--- src/rtl/scarv_soc_mem_defs.sv ---
// Shared constants for the SoC memory-side blocks.
//   RSP_FIFO_DEPTH : response buffer depth; three entries cover the two-cycle
//                    request-to-response loop plus one slot of slack, which is
//                    what one-per-cycle throughput under backpressure needs.
//   *_W            : request/response field widths.
//   rsp_t          : one response FIFO entry.
package scarv_soc_mem_defs;

    localparam int RSP_FIFO_DEPTH = 3;
    localparam int ERR_W          = 1;
    localparam int ADDR_W         = 32;
    localparam int DATA_W         = 32;
    localparam int STRB_W         = DATA_W / 8;
    localparam int RSP_W          = DATA_W + ERR_W;

    typedef struct packed {
        logic [DATA_W-1:0] rdata;
        logic [ERR_W-1:0]  err;
    } rsp_t;

endpackage

--- src/rtl/scarv_soc_rsp_fifo.sv ---
// Small in-order FIFO with an occupancy output.
// Ports:
//   g_clk, g_resetn : clock, synchronous active-low reset (clears pointers/count)
//   push, push_data : write one entry
//   pop             : drop the head entry
//   head            : current head entry (undefined while count == 0)
//   count           : number of entries held
// Push on full and pop on empty are ignored so the pointers can never slip.
module scarv_soc_rsp_fifo #(
    parameter int WIDTH = 33,
    parameter int DEPTH = 3,
    parameter int CW    = $clog2(DEPTH + 1)
) (
    input  logic             g_clk,
    input  logic             g_resetn,
    input  logic             push,
    input  logic [WIDTH-1:0] push_data,
    input  logic             pop,
    output logic [WIDTH-1:0] head,
    output logic [CW-1:0]    count
);

    localparam int PW = (DEPTH > 1) ? $clog2(DEPTH) : 1;

    logic [WIDTH-1:0] mem [DEPTH];
    logic [PW-1:0]    wr_ptr;
    logic [PW-1:0]    rd_ptr;
    logic             do_push;
    logic             do_pop;

    // Depth need not be a power of two, so pointers wrap explicitly.
    function automatic logic [PW-1:0] ptr_inc(input logic [PW-1:0] p);
        return (p == PW'(DEPTH - 1)) ? '0 : p + 1'b1;
    endfunction

    assign do_push = push & (count != CW'(DEPTH));
    assign do_pop  = pop  & (count != '0);

    always_ff @(posedge g_clk) begin
        if (!g_resetn) begin
            wr_ptr <= '0;
            rd_ptr <= '0;
            count  <= '0;
        end else begin
            if (do_push) wr_ptr <= ptr_inc(wr_ptr);
            if (do_pop)  rd_ptr <= ptr_inc(rd_ptr);
            case ({do_push, do_pop})
                2'b10:   count <= count + 1'b1;
                2'b01:   count <= count - 1'b1;
                default: count <= count;
            endcase
        end
    end

    always_ff @(posedge g_clk) begin
        if (do_push) mem[wr_ptr] <= push_data;
    end

    assign head = mem[rd_ptr];

endmodule

--- src/rtl/scarv_soc_bram_ifc.sv ---
// Bus-side requester for one port of a dual-port BRAM.
// Accepts valid/ready requests, range-checks them, drives the BRAM port
// combinationally, and returns responses in order through a small FIFO.
// Ports:
//   g_clk, g_resetn           : clock, synchronous active-low reset
//   req_valid/ready           : request handshake
//   req_addr/wen/strb/wdata   : byte address ([1:0] ignored), write flag,
//                               byte enables, write data
//   rsp_valid/ready           : response handshake
//   rsp_rdata, rsp_error      : read data (0 for writes/errors), error flag
//   bram_en/wen/addr/wdata    : BRAM port drive
//   bram_rdata                : BRAM read data, valid the cycle after bram_en
// LW is derived from DEPTH and should not be overridden.
module scarv_soc_bram_ifc
    import scarv_soc_mem_defs::*;
#(
    parameter logic [31:0] BASE     = 32'h0000_0000,
    parameter int          DEPTH    = 1024,
    parameter bit          WRITE_EN = 1'b1,
    parameter int          LW       = $clog2(DEPTH)
) (
    input  logic              g_clk,
    input  logic              g_resetn,
    input  logic              req_valid,
    output logic              req_ready,
    input  logic [ADDR_W-1:0] req_addr,
    input  logic              req_wen,
    input  logic [STRB_W-1:0] req_strb,
    input  logic [DATA_W-1:0] req_wdata,
    output logic              rsp_valid,
    input  logic              rsp_ready,
    output logic [DATA_W-1:0] rsp_rdata,
    output logic              rsp_error,
    output logic              bram_en,
    output logic [STRB_W-1:0] bram_wen,
    output logic [LW-1:0]     bram_addr,
    output logic [DATA_W-1:0] bram_wdata,
    input  logic [DATA_W-1:0] bram_rdata
);

    localparam int CW = $clog2(RSP_FIFO_DEPTH + 1);

    logic              acc;
    logic              err;
    logic              ifl_v;
    logic              ifl_err;
    logic              ifl_wen;
    logic [DATA_W-1:0] cap_rdata;
    rsp_t              cap_rsp;
    rsp_t              head;
    logic [CW-1:0]     fifo_count;
    logic              pop;
    logic              unused_addr_lsb;

    // Word-addressed BRAM: the byte lane bits never affect the access.
    assign unused_addr_lsb = ^req_addr[1:0];

    // Counting the in-flight slot as well as the FIFO contents guarantees a
    // FIFO slot for every accepted request, and keeps req_ready free of any
    // combinational path from rsp_ready.
    assign req_ready = g_resetn & ((int'(fifo_count) + int'(ifl_v)) < RSP_FIFO_DEPTH);
    assign acc       = req_valid & req_ready;
    assign err       = (req_addr[ADDR_W-1:LW] != BASE[ADDR_W-1:LW]) | (req_wen & ~WRITE_EN);

    assign bram_en    = acc & ~err;
    assign bram_wen   = (bram_en & req_wen) ? req_strb : '0;
    assign bram_addr  = {req_addr[LW-1:2], 2'b00};
    assign bram_wdata = req_wdata;

    always_ff @(posedge g_clk) begin
        if (!g_resetn) begin
            ifl_v   <= 1'b0;
            ifl_err <= 1'b0;
            ifl_wen <= 1'b0;
        end else begin
            ifl_v   <= acc;
            ifl_err <= err;
            ifl_wen <= req_wen;
        end
    end

    assign cap_rdata     = (ifl_err | ifl_wen) ? '0 : bram_rdata;
    assign cap_rsp.rdata = cap_rdata;
    assign cap_rsp.err   = ifl_err;

    assign rsp_valid = (fifo_count != '0);
    assign pop       = rsp_valid & rsp_ready;

    // Head storage is not reset; gate it so an empty buffer reads as zero.
    assign rsp_rdata = rsp_valid ? head.rdata : '0;
    assign rsp_error = rsp_valid & head.err[0];

    scarv_soc_rsp_fifo #(
        .WIDTH (RSP_W),
        .DEPTH (RSP_FIFO_DEPTH),
        .CW    (CW)
    ) u_rsp_fifo (
        .g_clk     (g_clk),
        .g_resetn  (g_resetn),
        .push      (ifl_v),
        .push_data (cap_rsp),
        .pop       (pop),
        .head      (head),
        .count     (fifo_count)
    );

endmodule

--- config.mk ---
export PLATFORM = asap7
export DESIGN_NAME = scarv_soc_bram_ifc
export DESIGN_NICKNAME = d
export VERILOG_FILES = /design/src/rtl/scarv_soc_mem_defs.sv /design/src/rtl/scarv_soc_rsp_fifo.sv /design/src/rtl/scarv_soc_bram_ifc.sv
export SDC_FILE = /design/constraint.sdc
export NUM_CORES = 1
export LEC_CHECK = 0
export CORE_MARGIN = 1
export CORE_UTILIZATION = 50
export CORNER = WC
export CTS_BUF_LIST = BUFx4_ASAP7_75t_R
export CTS_CLUSTER_DIAMETER = 8
export DETAILED_ROUTE_END_ITERATION = 10
export DONT_BUFFER_PORTS = 1
export GPL_TIMING_DRIVEN = 0
export HOLD_SLACK_MARGIN = 8.0
export PLACE_DENSITY_LB_ADDON = 0.3
export SKIP_CTS_REPAIR_TIMING = 1
export SYNTH_ARGS = -nofsm -noshare
export SYNTH_HDL_FRONTEND = slang
export SYNTH_SLANG_ARGS = --single-unit
--- constraint.sdc ---
# times in ps, capacitances in fF
create_clock -name g_clk -period 310 [get_ports g_clk]
set_input_delay 15.5 -clock g_clk [delete_from_list [all_inputs] [get_ports g_clk]]
set_output_delay 15.5 -clock g_clk [all_outputs]
set_load 5 [all_outputs]
--- asap7_excerpts/config.mk ---
# Some lines of asap7/config.mk
# The design's config.mk overrides what is set with ?=.
export DONT_USE_CELLS          = *x1p*_ASAP7* *xp*_ASAP7*
export DONT_USE_CELLS          += SDF* ICG*
export PLACE_DENSITY ?= 0.60
export MIN_ROUTING_LAYER       ?= M2
export MIN_CLK_ROUTING_LAYER   ?= M4
export MAX_ROUTING_LAYER       ?= M7
--- asap7_excerpts/tech.lef ---
# Some lines of asap7/lef/asap7_tech_1x_201209.lef
LAYER M2
  TYPE ROUTING ;
  DIRECTION HORIZONTAL ;
  WIDTH 0.018 ;
  PITCH 0.045 0.036 ;
END M2
LAYER M3
  TYPE ROUTING ;
  DIRECTION VERTICAL ;
  PITCH 0.036 ;
  WIDTH 0.018 ;
END M3
LAYER M4
  TYPE ROUTING ;
  DIRECTION HORIZONTAL ;
  PITCH 0.048 ;
  WIDTH 0.024 ;
END M4
LAYER M5
  TYPE ROUTING ;
  DIRECTION VERTICAL ;
  PITCH 0.048 ;
  WIDTH 0.024 ;
END M5
LAYER M6
  TYPE ROUTING ;
  DIRECTION HORIZONTAL ;
  PITCH 0.064 ;
  WIDTH 0.032 ;
END M6
LAYER M7
  TYPE ROUTING ;
  DIRECTION VERTICAL ;
  PITCH 0.064 ;
  WIDTH 0.032 ;
  TYPE ROUTING ;
  DIRECTION VERTICAL ;
END M7
# Some lines of asap7/lef/asap7sc7p5t_28_R_1x_220121a.lef
SITE asap7sc7p5t
  CLASS CORE ;
  SIZE 0.054 BY 0.270 ;
END asap7sc7p5t
--- asap7_excerpts/setRC.tcl ---
# Some lines of asap7/setRC.tcl
# kohm/um and fF/um, for estimates until the routed wires are extracted.
set_layer_rc -layer M2 -resistance 4.62311E-02 -capacitance 1.84542E-01
set_layer_rc -layer M3 -resistance 3.63251E-02 -capacitance 1.53955E-01
set_layer_rc -layer M4 -resistance 2.03083E-02 -capacitance 1.89434E-01
set_layer_rc -layer M5 -resistance 1.93005E-02 -capacitance 1.71593E-01
set_layer_rc -layer M6 -resistance 1.18619E-02 -capacitance 1.76146E-01
set_layer_rc -layer M7 -resistance 1.25311E-02 -capacitance 1.47030E-01
set_wire_rc -signal -resistance 3.23151E-02 -capacitance 1.73323E-01
set_wire_rc -clock -resistance 5.13971E-02 -capacitance 1.44549E-01
--- asap7_excerpts/cells.lib ---
/* Parts of the Liberty data used for synthesis and timing (excerpt, values as in the source).
   Cells: for some kinds of gate, the type with the most total area after synthesis. It also covers
   part of the worst setup path after synthesis. Some of that path's arcs have their delay table,
   with only the index points near the path's slews and loads. Units and nominal conditions, the
   same in each file, are given once. Other cells, attributes and tables are omitted. */
/* asap7/lib/NLDM/asap7sc7p5t_AO_RVT_SS_nldm_211120.lib.gz */
library (asap7sc7p5t_AO_RVT_SS_nldm_211120) {
  delay_model : table_lookup;
  capacitive_load_unit (1,ff);
  leakage_power_unit : "1pW";
  time_unit : "1ps";
  voltage_unit : "1V";
  nom_temperature : 100;
  nom_voltage : 0.63;
  operating_conditions (PVT_0P63V_100C) {
    process : 1;
    temperature : 100;
    voltage : 0.63;
  }
  cell (AO21x1_ASAP7_75t_R) {
    area : 0.08748;
    leakage_power () {
      value : 1595.57;
    }
    pin (Y) {
      direction : output;
      function : "(A1 * A2) + (B)";
    }
    pin (A1) {
      direction : input;
      capacitance : 0.514506;
    }
    pin (A2) {
      direction : input;
      capacitance : 0.528252;
    }
    pin (B) {
      direction : input;
      capacitance : 0.529141;
    }
  }
}
/* asap7/lib/NLDM/asap7sc7p5t_INVBUF_RVT_SS_nldm_220122.lib.gz */
library (asap7sc7p5t_INVBUF_RVT_SS_nldm_211120) {
  lu_table_template (delay_template_7x7_x1) {
    variable_1 : input_net_transition;
    variable_2 : total_output_net_capacitance;
  }
  cell (BUFx3_ASAP7_75t_R) {
    area : 0.08748;
    pin (Y) {
      direction : output;
      function : "A";
      timing () {
        related_pin : "A";
        timing_sense : positive_unate;
        timing_type : combinational;
        cell_rise (delay_template_7x7_x1) {
          index_1 ("20, 40");
          index_2 ("1.44, 2.88, 5.76");
          values ( \
            "27.1431, 30.8771, 37.5719", \
            "33.8486, 37.6256, 44.2903" \
          );
        }
      }
    }
    pin (A) {
      direction : input;
      capacitance : 0.587707;
    }
  }
}
/* asap7/lib/NLDM/asap7sc7p5t_OA_RVT_SS_nldm_211120.lib.gz */
library (asap7sc7p5t_OA_RVT_SS_nldm_211120) {
  lu_table_template (delay_template_7x7_x1) {
    variable_1 : input_net_transition;
    variable_2 : total_output_net_capacitance;
  }
  cell (OA21x2_ASAP7_75t_R) {
    area : 0.10206;
    pin (Y) {
      direction : output;
      function : "(A1 * B) + (A2 * B)";
      timing () {
        related_pin : "A1";
        timing_sense : positive_unate;
        timing_type : combinational;
        cell_rise (delay_template_7x7_x1) {
          index_1 ("20, 40");
          index_2 ("1.44, 2.88, 5.76");
          values ( \
            "35.1807, 40.9632, 51.1013", \
            "41.7221, 47.4843, 57.5448" \
          );
        }
      }
    }
    pin (A1) {
      direction : input;
      capacitance : 0.513005;
    }
    pin (A2) {
      direction : input;
      capacitance : 0.542924;
    }
    pin (B) {
      direction : input;
      capacitance : 0.531608;
    }
  }
}
/* asap7/lib/NLDM/asap7sc7p5t_SEQ_RVT_SS_nldm_220123.lib */
library (asap7sc7p5t_SEQ_RVT_SS_nldm_220123) {
  lu_table_template (delay_template_7x7) {
    variable_1 : input_net_transition;
    variable_2 : total_output_net_capacitance;
  }
  cell (DFFHQNx1_ASAP7_75t_R) {
    area : 0.2916;
    leakage_power () {
      value : 3148.24;
    }
    pin (QN) {
      direction : output;
      function : "IQN";
      timing () {
        related_pin : "CLK";
        timing_sense : non_unate;
        timing_type : rising_edge;
        cell_rise (delay_template_7x7) {
          index_1 ("5, 10");
          index_2 ("2.88, 5.76, 11.52");
          values ( \
            "89.0468, 110.158, 148.157", \
            "90.8545, 111.962, 149.964" \
          );
        }
      }
    }
    pin (CLK) {
      direction : input;
      capacitance : 0.446638;
    }
    pin (D) {
      direction : input;
      capacitance : 0.524726;
    }
    ff (IQN,IQNN) {
      clocked_on : "CLK";
      next_state : "!D";
    }
  }
}
/* asap7/lib/NLDM/asap7sc7p5t_SIMPLE_RVT_SS_nldm_211120.lib.gz */
library (asap7sc7p5t_SIMPLE_RVT_SS_nldm_211120) {
  lu_table_template (delay_template_7x7_x1) {
    variable_1 : input_net_transition;
    variable_2 : total_output_net_capacitance;
  }
  cell (AND4x2_ASAP7_75t_R) {
    area : 0.11664;
    pin (Y) {
      direction : output;
      function : "(A * B * C * D)";
      timing () {
        related_pin : "D";
        timing_sense : positive_unate;
        timing_type : combinational;
        cell_rise (delay_template_7x7_x1) {
          index_1 ("20, 40");
          index_2 ("2.88, 5.76, 11.52");
          values ( \
            "62.7108, 74.7944, 95.4031", \
            "66.1273, 78.1732, 98.7874" \
          );
        }
      }
    }
    pin (A) {
      direction : input;
      capacitance : 0.551918;
    }
    pin (B) {
      direction : input;
      capacitance : 0.510145;
    }
    pin (C) {
      direction : input;
      capacitance : 0.506516;
    }
    pin (D) {
      direction : input;
      capacitance : 0.524189;
    }
  }
  cell (NOR2x1_ASAP7_75t_R) {
    area : 0.08748;
    leakage_power () {
      value : 1352.53;
    }
    pin (Y) {
      direction : output;
      function : "(!A * !B)";
    }
    pin (A) {
      direction : input;
      capacitance : 0.940205;
    }
    pin (B) {
      direction : input;
      capacitance : 0.955654;
    }
  }
  cell (OR2x2_ASAP7_75t_R) {
    area : 0.08748;
    pin (Y) {
      direction : output;
      function : "(A) + (B)";
      timing () {
        related_pin : "A";
        timing_sense : positive_unate;
        timing_type : combinational;
        cell_rise (delay_template_7x7_x1) {
          index_1 ("40, 80, 160");
          index_2 ("1.44, 2.88");
          values ( \
            "39.2447, 44.5833", \
            "50.5285, 55.9877", \
            "66.483, 72.3108" \
          );
        }
      }
    }
    pin (A) {
      direction : input;
      capacitance : 0.473034;
    }
    pin (B) {
      direction : input;
      capacitance : 0.486821;
    }
  }
}
Use of the excerpt's cells after synthesis:

Cells by type
* DFFHQNx1: number 110, area of all instances 32.076 µm²
* NOR2x1: number 134, area of all instances 11.722 µm²
* AO21x1: number 96, area of all instances 8.398 µm²
* OA21x2: number 42, area of all instances 4.287 µm²
* BUFx3: number 15, area of all instances 1.312 µm²
* AND4x2: number 3, area of all instances 0.350 µm²
* OR2x2: number 1, area of all instances 0.087 µm²
* types not in the excerpt (18): number 247, area of all instances 20.514 µm²
* all cells: number 648, area of all instances 78.747 µm²

Cell delays on the worst setup path before layout:

Ideal clock, no wire load.

* path kind: reg-to-reg
* launch clock arrival: 0.0 ps

Arcs
* DFFHQNx1: arc CLK -> QN, edges rise -> rise, input transition 0.0 ps, load 4.46 fF, cell delay 98.9 ps, arrival at the output 98.9 ps
* OR2x2: arc A -> Y, edges rise -> rise, input transition 79.9 ps, load 2.06 fF, cell delay 52.9 ps, arrival at the output 151.7 ps
* AND4x2: arc D -> Y, edges rise -> rise, input transition 23.7 ps, load 2.88 fF, cell delay 63.4 ps, arrival at the output 215.1 ps
* BUFx6f: arc A -> Y, edges rise -> rise, input transition 37.2 ps, load 8.45 fF, cell delay 38.6 ps, arrival at the output 253.7 ps
* BUFx3: arc A -> Y, edges rise -> rise, input transition 26.6 ps, load 5.17 fF, cell delay 38.4 ps, arrival at the output 292.1 ps
* OA21x2: arc A1 -> Y, edges rise -> rise, input transition 30.8 ps, load 0.52 fF, cell delay 35.1 ps, arrival at the output 327.2 ps

* data arrival time: 327.2 ps
* data required time: 281.8 ps
* slack: -45.4 ps

==> run_results.csv <==
group,metric,value,unit
clock_tree,clk_pin_slew_worst_paths,46,ps
timing,fin_setup_tns,-10247,ps
hold_path,min_from,"rsp_ready",
finish,final_area,103,µm²
power_and_ir_drop,switching_share,28.7,%
clock_tree,cts_tree,"built",
clock_tree,clockRootBuffer,"BUFx4",
finish,antenna_cells,0,
finish,drive_above_1_share,46.3,%
finish,nNetsFinal,929,
drt,drc,0,
power_and_ir_drop,netSwitchingPower,228,µW
setup_path,rr_startpoint,"u_rsp_fifo.count[1]",
synth,synth.cell_area,78.7,µm²
drt,vias_per_cell,6.76,
synth,yosys.area.top_type,"DFFHQNx1",
timing,period_minus_slack,419,ps
timing,slew_headroom,71.1,%
power_and_ir_drop,internal_power,565,µW
synth,syn_area_per_cell,0.122,µm²
place,place_hpwl,1260,µm
timing,maxSlewViolCount,0,
setup_path,required,295,ps
timing,setup_viol,144,
timing,clock.fmax,2390,MHz
floorplanning,core_area,155,µm²
timing,rsz0062_at_grt,"yes",
place,port_buffers,0,
power_and_ir_drop,clock_power_share,19.3,%
setup_path,startpoint_type,"flop",
power_and_ir_drop,leakagePower,1.64,µW
power_and_ir_drop,power,794,µW
finish,finish.utilization,66.5,%
setup_path,cp_max_fo,8,
power_and_ir_drop,ir_drop,2.77,mV
floorplanning,rows,46,
clock_tree,clock_sinks,110,
place,gp_congestion,0.550,
floorplanning,fp.dieW,14.5,µm
clock_tree,clkLatencyLatePin,99,ps
synth,ys_seq_area_share,40.7,%
finish,area_growth,30.8,%
place,dp.cells,741,
timing,hold_viol,0,
global_route,grt_pass1_vias,5311,
floorplanning,die_area,212,µm²
clock_tree,cts_made_buffers,9,
global_route,grt-ovfl-total,0,
global_route,grt_pass1_wl,2610,µm
clock_tree,htreeDepth,3,
power_and_ir_drop,cellPowerDensity,7710,nW/µm²
global_route,grt_usage,9.85,%
floorplanning,chipHeight,14.5,µm
place,dpl-instance-area,82.9,µm²
drt,drt-m2-wl,679,µm
global_route,grt_max_degree,17,
job,cap_violations,0,
drt,ant_nets,0,
power_and_ir_drop,seqPwrFrac,53.9,%
floorplanning,num_io_pins,187,
finish,stdcell_count,921,
synth,netlist_instances,648,
clock_tree,clockBufferDepth,2,
status,outcome,"finished, violations left",
setup_path,crit_path_end_kind,"output pin",
synth,synthDistinctLibCells,25,
drt,wl_per_cell,2.11,µm
setup_path,crit_type,"reg -> out",
finish,nFillCells,779,
synth,synthTopCellsByArea,"DFFHQNx1 41%, NOR2x1 15%, AO21x1 11%",
timing,worst_pin_slew,92.6,ps
setup_path,cp_data_arrival_time,404,ps
drt,vias,6224,
drt,dr.pass1.iters,4,
floorplanning,start_util,50.8,%
synth,yosys_warnings,1,
synth,ys_ff_latch,110,
power_and_ir_drop,combPwrFrac,26.7,%
hold_path,hold_class,"in -> reg",
drt,finalWirelength,1940,µm
drt,drt_iter0_markers,119,
timing,period_share,135,%
timing,worst_slack,-109,ps
timing,clock_skew,7.50,ps
status,violations,"setup timing",
drt,m4_length,213,µm
drt,wl_m3,967,µm
synth,netlist.area_leader.share,40.7,%
==> cell type report <==
type,instances,area [µm²],share of cell area [%]
multi-input combinational,405,39.3,38.1
sequential,110,32.1,31.2
timing repair buffer,167,15.4,15.0
buffer,88,10.3,9.97
tap,92,2.68,2.61
inverter,41,1.81,1.76
clock buffer,10,1.02,0.991
clock inverter,6,0.365,0.354
tie,2,0.0875,0.0850
==> flip-flops by register name, summed over array words and instances (netlist names), named ones only <==
| signal | cells |
|---|---|
| ifl_wen | 1 |
| u_rsp_fifo.count | 2 |
| u_rsp_fifo.rd_ptr | 2 |
| u_rsp_fifo.mem | 99 |
| u_rsp_fifo.wr_ptr | 2 |
| ifl_err | 1 |
| ifl_v | 1 |
==> worst paths after layout <==
kind | end | cells past startpoint | slack, ps
max | rsp_rdata[31] | 5 | -109
min | u_rsp_fifo.count[1] | 5 | 18
max reg2reg | u_rsp_fifo.mem[2][2] | 6 | -84
min reg2reg | u_rsp_fifo.mem[1][0] | 2 | 102
==> layer usage <==
metal	up-vias	part of all wire [%]	track usage, %
M1	2438	-	-
M2	3267	35	20.7
M3	419	50	19.7
M4	100	11	3.66
M5	0	4.2	3.99
M6	0	0	0
M7	-	0	0
==> power by group through the flow <==
stage / registers, µW / clock network, µW / logic [µW]
floorplan: 438 / 0 / 157
global placement: 440 / 0 / 169
detailed placement: 440 / 0 / 171
CTS: 426 / 154 / 172
global route: 431 / 164 / 221
finish: 428 / 154 / 212
==> cells in the final DEF, fill, tap and decap left out <==
cell type,synthesis,routed
OR3x1,2,2
NAND2x1,37,37
NOR2x2,0,20
OR5x1,2,2
DFFHQNx1,110,110
TIELOx1,1,2
INVx1,41,40
BUFx4,0,11
AND3x2,0,1
OA21x2,42,42
AND2x2,5,2
BUFx12f,1,22
OA211x2,34,34
OAI21x1,1,1
OR4x1,3,3
BUFx3,15,18
NOR2x1,134,114
BUFx4f,3,3
AO21x2,2,2
INVx3,0,1
AOI21x1,2,2
AO21x1,96,96
AND4x1,2,2
BUFx2,69,177
AND3x4,0,4
INVx2,0,6
AND3x1,38,33
AND2x4,0,3
OR2x2,1,1
NOR3x1,1,1
AND4x2,3,3
BUFx6f,3,34
==> worst max-delay path, cell delays in order (launching register included) <==
cell      delay (ps)
DFFHQNx1         102
BUFx6f            43
BUFx2             36
NAND2x1           13
OA211x2           55
OA21x2            54
==> cells in the mapped netlist <==
library cell and instances:
INVx1 41, BUFx6f 3, AND4x2 3, BUFx2 69
OR3x1 2, OR5x1 2, NOR2x1 134, NOR3x1 1
BUFx3 15, NAND2x1 37, DFFHQNx1 110, AO21x1 96
BUFx12f 1, OA211x2 34, OA21x2 42, BUFx4f 3
AOI21x1 2, OAI21x1 1, AND3x1 38, AND2x2 5
OR4x1 3, AND4x1 2, OR2x2 1, TIELOx1 1
AO21x2 2
==> metrics by stage <==
| step | hold slack [ps] | worst slack, ps |
|---|---|---|
| floorplan | 20.5 | -36.6 |
| global placement | 21.8 | -58.7 |
| detailed placement | 21.7 | -63.1 |
| CTS | -92.2 | -146 |
| global route | 11.5 | -123 |
| finish | 17.6 | -109 |
==> logic make-up after synthesis <==
group / Yosys count / share of synthesized area, %
flip-flops: 110 / 40.7
buffers and inverters: 132 / 11.7
other: 1 / 0.0555
AO/OA/AOI/OAI: 177 / 21.8
AND/OR/NAND/NOR: 228 / 25.7
No activity file was read; power rests on OpenSTA's default activity.
